===== src/rtl/press_arbiter.sv =====
// Serialises two players' press pulses into one registered move pulse at a time, with a COOLDOWN gap, round-robin ties.
// Latency 1 clk press->move; one pending press buffered per player, further presses dropped and counted (saturating).
module press_arbiter #(
    parameter int COOLDOWN = 4,
    parameter int DROP_W   = 8
) (
    input  logic              clk,
    input  logic              reset,
    input  logic              enable,
    input  logic              p1_press,
    input  logic              p2_press,
    output logic              p1_move,
    output logic              p2_move,
    output logic              busy,
    output logic              p1_pend,
    output logic              p2_pend,
    output logic [DROP_W-1:0] drop_cnt
);

    localparam logic [7:0]      COOL_LEN = 8'(COOLDOWN);
    localparam logic [DROP_W:0] DROP_MAX = {1'b0, {DROP_W{1'b1}}};

    typedef enum logic {
        IDLE = 1'b0,
        COOL = 1'b1
    } state_t;

    state_t          state, state_nxt;
    logic [7:0]      cnt, cnt_nxt;
    logic            prio, prio_nxt;   // 0: player 1 wins the next tie, 1: player 2
    logic            pend1_nxt, pend2_nxt;
    logic            move1_nxt, move2_nxt;
    logic            drop1, drop2;
    logic            req1, req2, win2;
    logic [DROP_W:0] drop_sum;

    assign req1 = p1_press | p1_pend;
    assign req2 = p2_press | p2_pend;
    assign win2 = req2 & (~req1 | prio);
    assign busy = (state == COOL);

    // One extra bit of headroom so that a double drop near the top still saturates cleanly.
    assign drop_sum = {1'b0, drop_cnt} + {{DROP_W{1'b0}}, drop1} + {{DROP_W{1'b0}}, drop2};

    always_comb begin
        state_nxt = state;
        cnt_nxt   = cnt;
        prio_nxt  = prio;
        pend1_nxt = p1_pend;
        pend2_nxt = p2_pend;
        move1_nxt = 1'b0;
        move2_nxt = 1'b0;
        drop1     = 1'b0;
        drop2     = 1'b0;

        if (!enable) begin
            state_nxt = IDLE;
            cnt_nxt   = '0;
            pend1_nxt = 1'b0;
            pend2_nxt = 1'b0;
        end else if (state == IDLE) begin
            if (req1 || req2) begin
                state_nxt = COOL;
                cnt_nxt   = COOL_LEN;
                if (win2) begin
                    move2_nxt = 1'b1;
                    pend2_nxt = 1'b0;
                    prio_nxt  = 1'b0;
                    if (p1_press) begin
                        if (p1_pend) drop1 = 1'b1;
                        else         pend1_nxt = 1'b1;
                    end
                end else begin
                    move1_nxt = 1'b1;
                    pend1_nxt = 1'b0;
                    prio_nxt  = 1'b1;
                    if (p2_press) begin
                        if (p2_pend) drop2 = 1'b1;
                        else         pend2_nxt = 1'b1;
                    end
                end
            end
        end else begin
            // Presses landing on the final cooldown edge are buffered, granted one edge later.
            cnt_nxt = cnt - 8'd1;
            if (cnt <= 8'd1) state_nxt = IDLE;
            if (p1_press) begin
                if (p1_pend) drop1 = 1'b1;
                else         pend1_nxt = 1'b1;
            end
            if (p2_press) begin
                if (p2_pend) drop2 = 1'b1;
                else         pend2_nxt = 1'b1;
            end
        end
    end

    always_ff @(posedge clk or posedge reset) begin
        if (reset) begin
            state    <= IDLE;
            cnt      <= '0;
            prio     <= 1'b0;
            p1_pend  <= 1'b0;
            p2_pend  <= 1'b0;
            p1_move  <= 1'b0;
            p2_move  <= 1'b0;
            drop_cnt <= '0;
        end else begin
            state    <= state_nxt;
            cnt      <= cnt_nxt;
            prio     <= prio_nxt;
            p1_pend  <= pend1_nxt;
            p2_pend  <= pend2_nxt;
            p1_move  <= move1_nxt;
            p2_move  <= move2_nxt;
            drop_cnt <= (drop_sum > DROP_MAX) ? DROP_MAX[DROP_W-1:0] : drop_sum[DROP_W-1:0];
        end
    end

endmodule


===== config.mk =====
export PLATFORM = asap7
export DESIGN_NAME = press_arbiter
export DESIGN_NICKNAME = d
export VERILOG_FILES = /design/src/rtl/press_arbiter.sv
export SDC_FILE = /design/constraint.sdc
export NUM_CORES = 1
export LEC_CHECK = 0
export BUFFER_PORTS_ARGS = -buffer_cell BUFx2_ASAP7_75t_R
export CORE_MARGIN = 1
export CORE_UTILIZATION = 60
export CORNER = BC
export CTS_CLUSTER_DIAMETER = 40
export CTS_CLUSTER_SIZE = 40
export DETAILED_ROUTE_END_ITERATION = 10
export PLACE_DENSITY = 0.89
export RECOVER_POWER = 25
export REMOVE_ABC_BUFFERS = 1
export SLEW_MARGIN = 10
export SYNTH_ARGS = -nofsm -noshare
export SYNTH_HDL_FRONTEND = slang
export SYNTH_SLANG_ARGS = --single-unit

===== constraint.sdc =====
# times in ps, capacitances in fF
create_clock -name clk -period 440 [get_ports clk]
set_clock_uncertainty 20 [all_clocks]
set_input_delay 44 -clock clk [delete_from_list [all_inputs] [get_ports clk]]
set_output_delay 44 -clock clk [all_outputs]
set_load 10 [all_outputs]

==> metrics, run 1 <==
PwrDens 18,300 nW/um2; fmax 3090 MHz; status finished clean; Inst Count DP 189; GRT overflow 0; Worst Path Max Fanout 5; Seq/Total Area, Yosys 0.500; Final period util 0.735; post-DR vias/cell 6.03; clock root buffer BUFx2; Vias 1,163; worst path required time 442 ps; Core ar. 26.9 um2; most frequent cells in the layout 22 x DFFASRHQNx1, 22 x TIEHIx1, 20 x INVx1, 20 x BUFx2, 11 x NAND2x1; Die ar. 52.9 um2; Finish-stage setup viols 0; Synth Instances 116; worst-margin pin slew 130 ps; synthesized area 16.7 um2; Hold Violations, Final 0; Crit. End Element flip-flop; Clock Path Buffers 2; Reg2Reg Capture Point drop_cnt[2]; unrepaired setup endpoints after global routing false; crit path kind flip-flop to flip-flop; GPL Wtd Cong 0.499; Tmin final 323 ps; vias in the first global route 1,095; die span in x 7.27 um; crit path launch type flip-flop; hold buffers post-CTS 0; ant diodes 0; reg2reg start busy; Mapped Avg Cell Area 0.144 um2; CTS Buf Count 3; register bit total from synthesis 22; post-CTS setup buffers 0; Nets 162; Reg clk slew, reported paths 28 ps; Slew Viols, Final 0; clock tree sinks 22; FF-to-FF path depth 9; final instance area 20.1 um2; post-route ant nets 0; CP endpoint drop_cnt[2]; io pins 18; Initial DRC Count 25; R2R Setup Slk 117 ps; drt drc 0; Routed Wire Length 274 um; CTS tree built; max-cap viol count 0; 1st-pass router iterations 2; Starting Density 0.621; H-tree levels 1; Critical Path AT 325 ps; P&R area growth vs syn 20.5%; synth warn 1; post-CTS sizing 0; GRT Total Usage 0.0697; HPWL after detailed placement 214 um; Layout Cells excl Fill 193; worst slew margin relative to its limit 0.593; Die Span Y 7.27 um; worst setup path start busy; FP Rows 19; VDD IR max 0.00812 V; unique cell type count in the Yosys netlist 25; worst skew pair latency 36 ps; Hold Path Class input pin to flip-flop; IO Port Bufs 17; share of layout cells above drive strength 1 0.245; setup TNS 0 ps; first-pass GRT wire length 468 um; Avg WL per Cell 1.42 um; largest net degree at the start of global routing 23; leakage 9.40 nW; Final Core Density 0.748; dpl cell area 19.7 um2; Fin Hold WS 6.46 ps
[Yosys cell counts]
library cell | count | area, um2
AND2x2 | 6 | 0.525
AND3x1 | 4 | 0.350
AND4x1 | 6 | 0.612
AO21x1 | 6 | 0.525
AO32x1 | 2 | 0.233
AOI211x1 | 1 | 0.175
AOI21x1 | 1 | 0.117
BUFx2 | 2 | 0.146
BUFx3 | 1 | 0.0875
DFFASRHQNx1 | 22 | 8.34
FAx1 | 1 | 0.204
INVx1 | 20 | 0.875
NAND2x1 | 11 | 0.962
NOR2x1 | 4 | 0.350
OA211x2 | 2 | 0.233
OA21x2 | 4 | 0.408
OAI21x1 | 9 | 1.05
OAI22x1 | 1 | 0.146
OR2x2 | 1 | 0.0875
OR3x1 | 3 | 0.262
OR3x2 | 2 | 0.204
OR4x1 | 3 | 0.306
OR5x1 | 1 | 0.117
TIEHIx1 | 1 | 0.0437
XNOR2x2 | 2 | 0.321
[worst min-delay path by stage]
stage,startpoint,endpoint,depth (start not counted)
finish,enable,cnt[2],2
global route,enable,cnt[2],2
CTS,p2_press,p2_move,3
detailed placement,cnt[5],cnt[5],1
global placement,drop_cnt[7],drop_cnt[7],1
floorplan,cnt[5],cnt[5],1
[layout make-up]
type	instances	area, um2
flip-flops and latches	22	8.34
multi-input cells	70	7.19
fillers	141	6.77
repair buffers	17	1.24
well taps	38	1.11
tie cells	22	0.962
inverters	20	0.875
clock buffers	4	0.394
[stage by stage]
step                      worst slack (ps)  total power [mW]
after floorplan                        108             0.296
after global placement                 134             0.323
after detailed placement               127             0.327
after CTS                              121             0.368
after global routing                   108             0.378
final                                  117             0.368
[layer usage]
metal | part of all wire | track usage | wire (um) | vias to the layer above
M1 | - | - | - | 441
M2 | 0.33 | 0.144 | 91 | 628
M3 | 0.52 | 0.148 | 142 | 76
M4 | 0.088 | 0.0162 | 24 | 18
M7 | 0 | 0 | 0 | -
M6 | 0 | 0 | 0 | 0
M5 | 0.055 | 0.0332 | 15 | 0
[registers in the layout, indices dropped and copies added (netlist names)]
| register | flops |
|---|---|
| p1_move | 1 |
| p1_pend | 1 |
| cnt | 8 |
| drop_cnt | 8 |
| prio | 1 |
| p2_move | 1 |
| busy | 1 |
| p2_pend | 1 |
[critical path, stage by stage, from the launching register on]
cell and delay [ps]:
DFFASRHQNx1 58, INVx1 23, AND2x2 23, AO21x1 15
AND3x1 22, FAx1 27, OR4x1 39, OR3x2 32
OR3x2 34, NAND2x1 13
[power breakdown]
part / switching [mW] / internal [mW] / leakage, nW / total [mW]
Combinational: 0.119 / 0.0705 / 6.62 / 0.190
Sequential: 0.0317 / 0.104 / 2.49 / 0.136
Clock: 0.0225 / 0.0195 / 0.283 / 0.0420
[logic make-up after synthesis]
logic type | Yosys count | share of synthesized area
other cells | 1 | 0.00262
xor+xnor | 2 | 0.0192
fa+ha+maj | 1 | 0.0122
simple gates | 41 | 0.226
flops | 22 | 0.500
buf+inv | 23 | 0.0664
compound gates | 26 | 0.173
No activity file was read; power rests on OpenSTA's default activity.
==> inputs of run 2 (changes only) <==
--- a/config.mk
+++ b/config.mk
@@ -7,12 +7,12 @@
 export LEC_CHECK = 0
 export BUFFER_PORTS_ARGS = -buffer_cell BUFx2_ASAP7_75t_R
 export CORE_MARGIN = 1
-export CORE_UTILIZATION = 60
+export CORE_UTILIZATION = 51
 export CORNER = BC
 export CTS_CLUSTER_DIAMETER = 40
 export CTS_CLUSTER_SIZE = 40
 export DETAILED_ROUTE_END_ITERATION = 10
-export PLACE_DENSITY = 0.89
+export PLACE_DENSITY = 0.81
 export RECOVER_POWER = 25
 export REMOVE_ABC_BUFFERS = 1
 export SLEW_MARGIN = 10
==> constraint.sdc (replaced) <==
# times in ps, capacitances in fF
create_clock -name clk -period 270 [get_ports clk]
set_clock_uncertainty 20 [all_clocks]
set_input_delay 27 -clock clk [delete_from_list [all_inputs] [get_ports clk]]
set_output_delay 27 -clock clk [all_outputs]
set_load 10 [all_outputs]
==> metrics, run 2 (synthesis gave the netlist of run 1 again) <==
HPWL after detailed placement 222 um; Die ar. 59.6 um2; Hold Violations, Final 2; Initial DRC Count 39; io pins 18; M3 wire length 153 um; first-pass GRT wire length 475 um; clock tree sinks 22; ant diodes 0; Worst Path Max Fanout 5; CTS tree built; unrepaired setup endpoints after global routing true; Slew Viols, Final 0; worst-margin pin slew 135 ps; vias in the first global route 1,104; VDD IR max 0.0178 V; P&R area growth vs syn 27.9%; largest net degree at the start of global routing 23; H-tree levels 1; Core ar. 30.6 um2; CP max stage delay 50 ps; crit-path cells INVx2 -> AND2x4 -> AO21x1 -> AND3x1 -> FAx1 -> OR4x1 -> OR3x2 -> OR3x2 -> NAND2x1; cell family with most CP delay simple AND/OR/NAND/NOR gates; 1st-pass router iterations 2; Reg clk slew, reported paths 27 ps; fmax 3790 MHz; Critical Path AT 267 ps; drt drc 0; critical path buffer and inverter count 1; max-cap viol count 0; Avg WL per Cell 1.38 um; setup TNS 0 ps; Routed Wire Length 287 um; most frequent cells in the layout 23 x BUFx2, 22 x DFFASRHQNx1, 22 x TIEHIx1, 19 x INVx1, 11 x NAND2x1; share of layout cells above drive strength 1 0.310; Inst Count DP 200; Final Core Density 0.697; critical path's slowest cell DFFASRHQNx1; GRT Total Usage 0.0628; CTS Buf Count 3; IO Port Bufs 17; crit path launch type flip-flop; Hold Path Class input pin to asynchronous set/reset pin; clock root buffer BUFx2; dpl cell area 20.6 um2; Fin Hold WS -0.394 ps; Finish-stage setup viols 0; worst slew margin relative to its limit 0.578; worst path required time 273 ps; Crit. End Element flip-flop; WL M4 22 um; die span in x 7.72 um; Layout Cells excl Fill 208; PwrDens 29,300 nW/um2; post-DR vias/cell 5.83; crit path kind flip-flop to flip-flop; Top Registers cnt x8, drop_cnt x8; overall power 624 uW; Place WS 4.59 ps; Starting Density 0.545; status finished with violations; Tmin final 264 ps; final instance area 21.3 um2; Die Span Y 7.72 um; FP Rows 20; Worst path most repeated cell OR3x2; worst skew pair latency 35 ps; failing checks hold timing; leading cell type in the layout, fill and taps excluded BUFx2; WL M2 101 um; Nets 175; GRT overflow 0; leakage 10.6 nW; Final period util 0.977; Final WS setup 6.21 ps; post-route ant nets 0; Clock Path Buffers 2; Vias 1,212; GPL Wtd Cong 0.490
==> run 2: repair_timing <==
| item | 4_1_cts | 5_1_grt |
|---|---|---|
| endpoints found under the hold margin | 3 | 0 |
| setup buffers | 0 | 1 |
| hold buffers | 3 | 0 |
| setup endpoints to repair | 0 | 5 |
| resized for setup | 0 | 2 |
==> run 2: metal layers <==
metal  share of wire  global-route usage
M2              0.35               0.131
M3              0.53               0.130
M4             0.077              0.0231
M5             0.031              0.0236
M6                 0                   0
M7                 0                   0
==> run 2: worst paths after layout <==
path / depth (start not counted) / start / slack, ps / endpoint
max: 9 / busy / 6 / drop_cnt[1]
min: 2 / reset / -0.4 / cnt[5]
max reg2reg: 9 / busy / 6 / drop_cnt[1]
min reg2reg: 1 / cnt[5] / 24 / cnt[5]
max in group asynchronous: 2 / reset / 207 / prio
min in group clk: 3 / enable / 4 / cnt[2]
==> run 2: cell type report <==
class                   instances  area (um2)
fillers                       154        9.29
flip-flops and latches         22        8.34
multi-input cells              70        7.25
repair buffers                 30        2.33
well taps                      40        1.17
tie cells                      22       0.962
inverters                      20       0.889
clock buffers                   4       0.394
==> run 2: report_power, final <==
group	switching, mW	total, mW	internal [mW]
Combinational	0.202	0.337	0.135
Sequential	0.0492	0.219	0.170
Clock	0.0370	0.0688	0.0318
Total	0.288	0.624	0.337
==> inputs of run 3 (changes only) <==
--- a/config.mk
+++ b/config.mk
@@ -7,12 +7,12 @@
 export LEC_CHECK = 0
 export BUFFER_PORTS_ARGS = -buffer_cell BUFx2_ASAP7_75t_R
 export CORE_MARGIN = 1
-export CORE_UTILIZATION = 51
+export CORE_UTILIZATION = 56
 export CORNER = BC
 export CTS_CLUSTER_DIAMETER = 40
 export CTS_CLUSTER_SIZE = 40
 export DETAILED_ROUTE_END_ITERATION = 10
-export PLACE_DENSITY = 0.81
+export PLACE_DENSITY = 0.84
 export RECOVER_POWER = 25
 export REMOVE_ABC_BUFFERS = 1
 export SLEW_MARGIN = 10
==> constraint.sdc (replaced) <==
# times in ps, capacitances in fF
create_clock -name clk -period 280 [get_ports clk]
set_clock_uncertainty 20 [all_clocks]
set_input_delay 28 -clock clk [delete_from_list [all_inputs] [get_ports clk]]
set_output_delay 28 -clock clk [all_outputs]
set_load 10 [all_outputs]
==> metrics, run 3 (synthesis gave the netlist of run 1 again) <==
cell family with most CP delay simple AND/OR/NAND/NOR gates; Vias 1,168; Top Registers cnt x8, drop_cnt x8; P&R area growth vs syn 25.5%; GPL Wtd Cong 0.510; GRT overflow 0; Psw 272 uW; io pins 18; Core ar. 27.7 um2; critical path buffer and inverter count 1; worst slew margin relative to its limit 0.583; first-pass GRT wire length 482 um; H-tree levels 1; CP max stage delay 42 ps; most frequent cells in the layout 23 x BUFx2, 22 x DFFASRHQNx1, 22 x TIEHIx1, 20 x INVx1, 11 x NAND2x1; leakage 10.3 nW; Clk pwr share 0.083; Int Power 304 uW; worst-margin pin slew 133 ps; clock root buffer BUFx2; overall power 576 uW; GRT Total Usage 0.0642; Nets 174; FP Rows 19; CP Depth 9; leading cell type in the layout, fill and taps excluded BUFx2; Worst Path Max Fanout 5; Sw Ratio 0.472; Critical Path AT 271 ps; Avg WL per Cell 1.36 um; worst setup path start p1_pend; CTS Buf Count 3; fmax 3700 MHz; Final WS setup 9.68 ps; vias in the first global route 1,138; Initial DRC Count 17; Reg clk slew, reported paths 26 ps; setup TNS 0 ps; unrepaired setup endpoints after global routing false; Routed Wire Length 278 um; Crit. End Element flip-flop; FF-to-FF path depth 9; worst path required time 281 ps; Clock Path Buffers 2; crit path kind flip-flop to flip-flop; Comb power frac 0.551; die span in x 7.46 um; Final period util 0.965; Place WS 14.1 ps; post-DR vias/cell 5.73; 1st-pass router iterations 3; worst skew pair latency 34 ps; HPWL after detailed placement 218 um; CP endpoint drop_cnt[2]; largest net degree at the start of global routing 23; critical path's slowest cell DFFASRHQNx1; CTS tree built; Die ar. 55.6 um2; crit-path cells INVx1 -> OR2x2 -> AO21x1 -> AND4x1 -> FAx1 -> OR4x1 -> OR3x2 -> OR3x2 -> NAND2x1; PwrDens 27,500 nW/um2; VDD IR max 0.0143 V; Die Span Y 7.46 um; Worst path most repeated cell OR3x2; Tmin final 270 ps; Hold Violations, Final 0; reg2reg start p1_pend; Finish-stage setup viols 0; clock tree sinks 22; ant diodes 0; Filler cells 152; status finished clean; post-route ant nets 0; Starting Density 0.602; max-cap viol count 0; share of layout cells above drive strength 1 0.295; IO Port Bufs 17; crit path launch type flip-flop; drt drc 0; R2R Setup Slk 10 ps; Seq pwr share 0.365; Slew Viols, Final 0; Hold Path Class input pin to asynchronous set/reset pin; Reg2Reg Capture Point drop_cnt[2]
-- run 3: cell types whose count changed in the layout (fill, tap and decap cells not counted) --
cell	before	now
AND2x2	5	6
AND2x4	1	0
BUFx3	10	9
BUFx8	1	0
INVx1	19	20
INVx2	1	0
-- run 3: power by group through the flow --
stage	clock (mW)	sequential [mW]	combinational [mW]
after floorplan	0	0.210	0.255
after global placement	0	0.213	0.312
after detailed placement	0	0.214	0.316
after CTS	0.0489	0.210	0.318
after global routing	0.0509	0.214	0.329
final	0.0481	0.211	0.318
-- run 3: layer usage --
metal	track usage	wire [um]	vias up
M1	-	-	464
M2	0.140	104	642
M3	0.138	146	50
M4	0.0109	16	12
M5	0.0237	11	0
M6	0	0	0
M7	0	0	-
-- run 3: worst min path at each step --
stage	from	to	cells after the start
after global routing	enable	cnt[2]	3
after detailed placement	drop_cnt[7]	drop_cnt[7]	1
after floorplan	p2_press	p2_move	2
after CTS	reset	p2_pend	2
final	reset	p2_pend	2
after global placement	drop_cnt[7]	drop_cnt[7]	1
-- run 3: worst reg2reg max path, stage delays in order, from the launching register on --
cell and delay [ps]:
DFFASRHQNx1 42, INVx1 10, OR2x2 17, AO21x1 16
AND4x1 28, FAx1 20, OR4x1 32, OR3x2 26
OR3x2 33, NAND2x1 13
-- run 3: what timing repair did --
action	4_1_cts	5_1_grt
hold buffers	3	0
gates resized for setup	0	0
endpoints found under the hold margin	3	0
setup buffers	0	0
endpoints found under the setup margin	0	0
-- run 3: cell type report --
cell class / count / area (um2) / area share
Clock buffer: 3 / 0.219 / 0.0104
Inverter: 20 / 0.875 / 0.0418
Multi-Input combinational cell: 70 / 7.19 / 0.343
Sequential cell: 22 / 8.34 / 0.398
Tap cell: 38 / 1.11 / 0.0529
Tie cell: 22 / 0.962 / 0.0460
Timing Repair Buffer: 29 / 2.25 / 0.107
-- run 3: through the flow --
step / utilization / area [um2] / hold WS [ps] / instances
2_1_floorplan: - / 17.4 / 11.8 / 134
3_3_place_gp: 0.740 / 20.5 / 22.8 / 198
3_5_place_dp: 0.740 / 20.5 / 22.7 / 198
4_1_cts: 0.756 / 20.9 / 3.59 / 204
5_1_grt: 0.756 / 20.9 / 5.13 / 204
6_report: 0.756 / 20.9 / 2.82 / 204
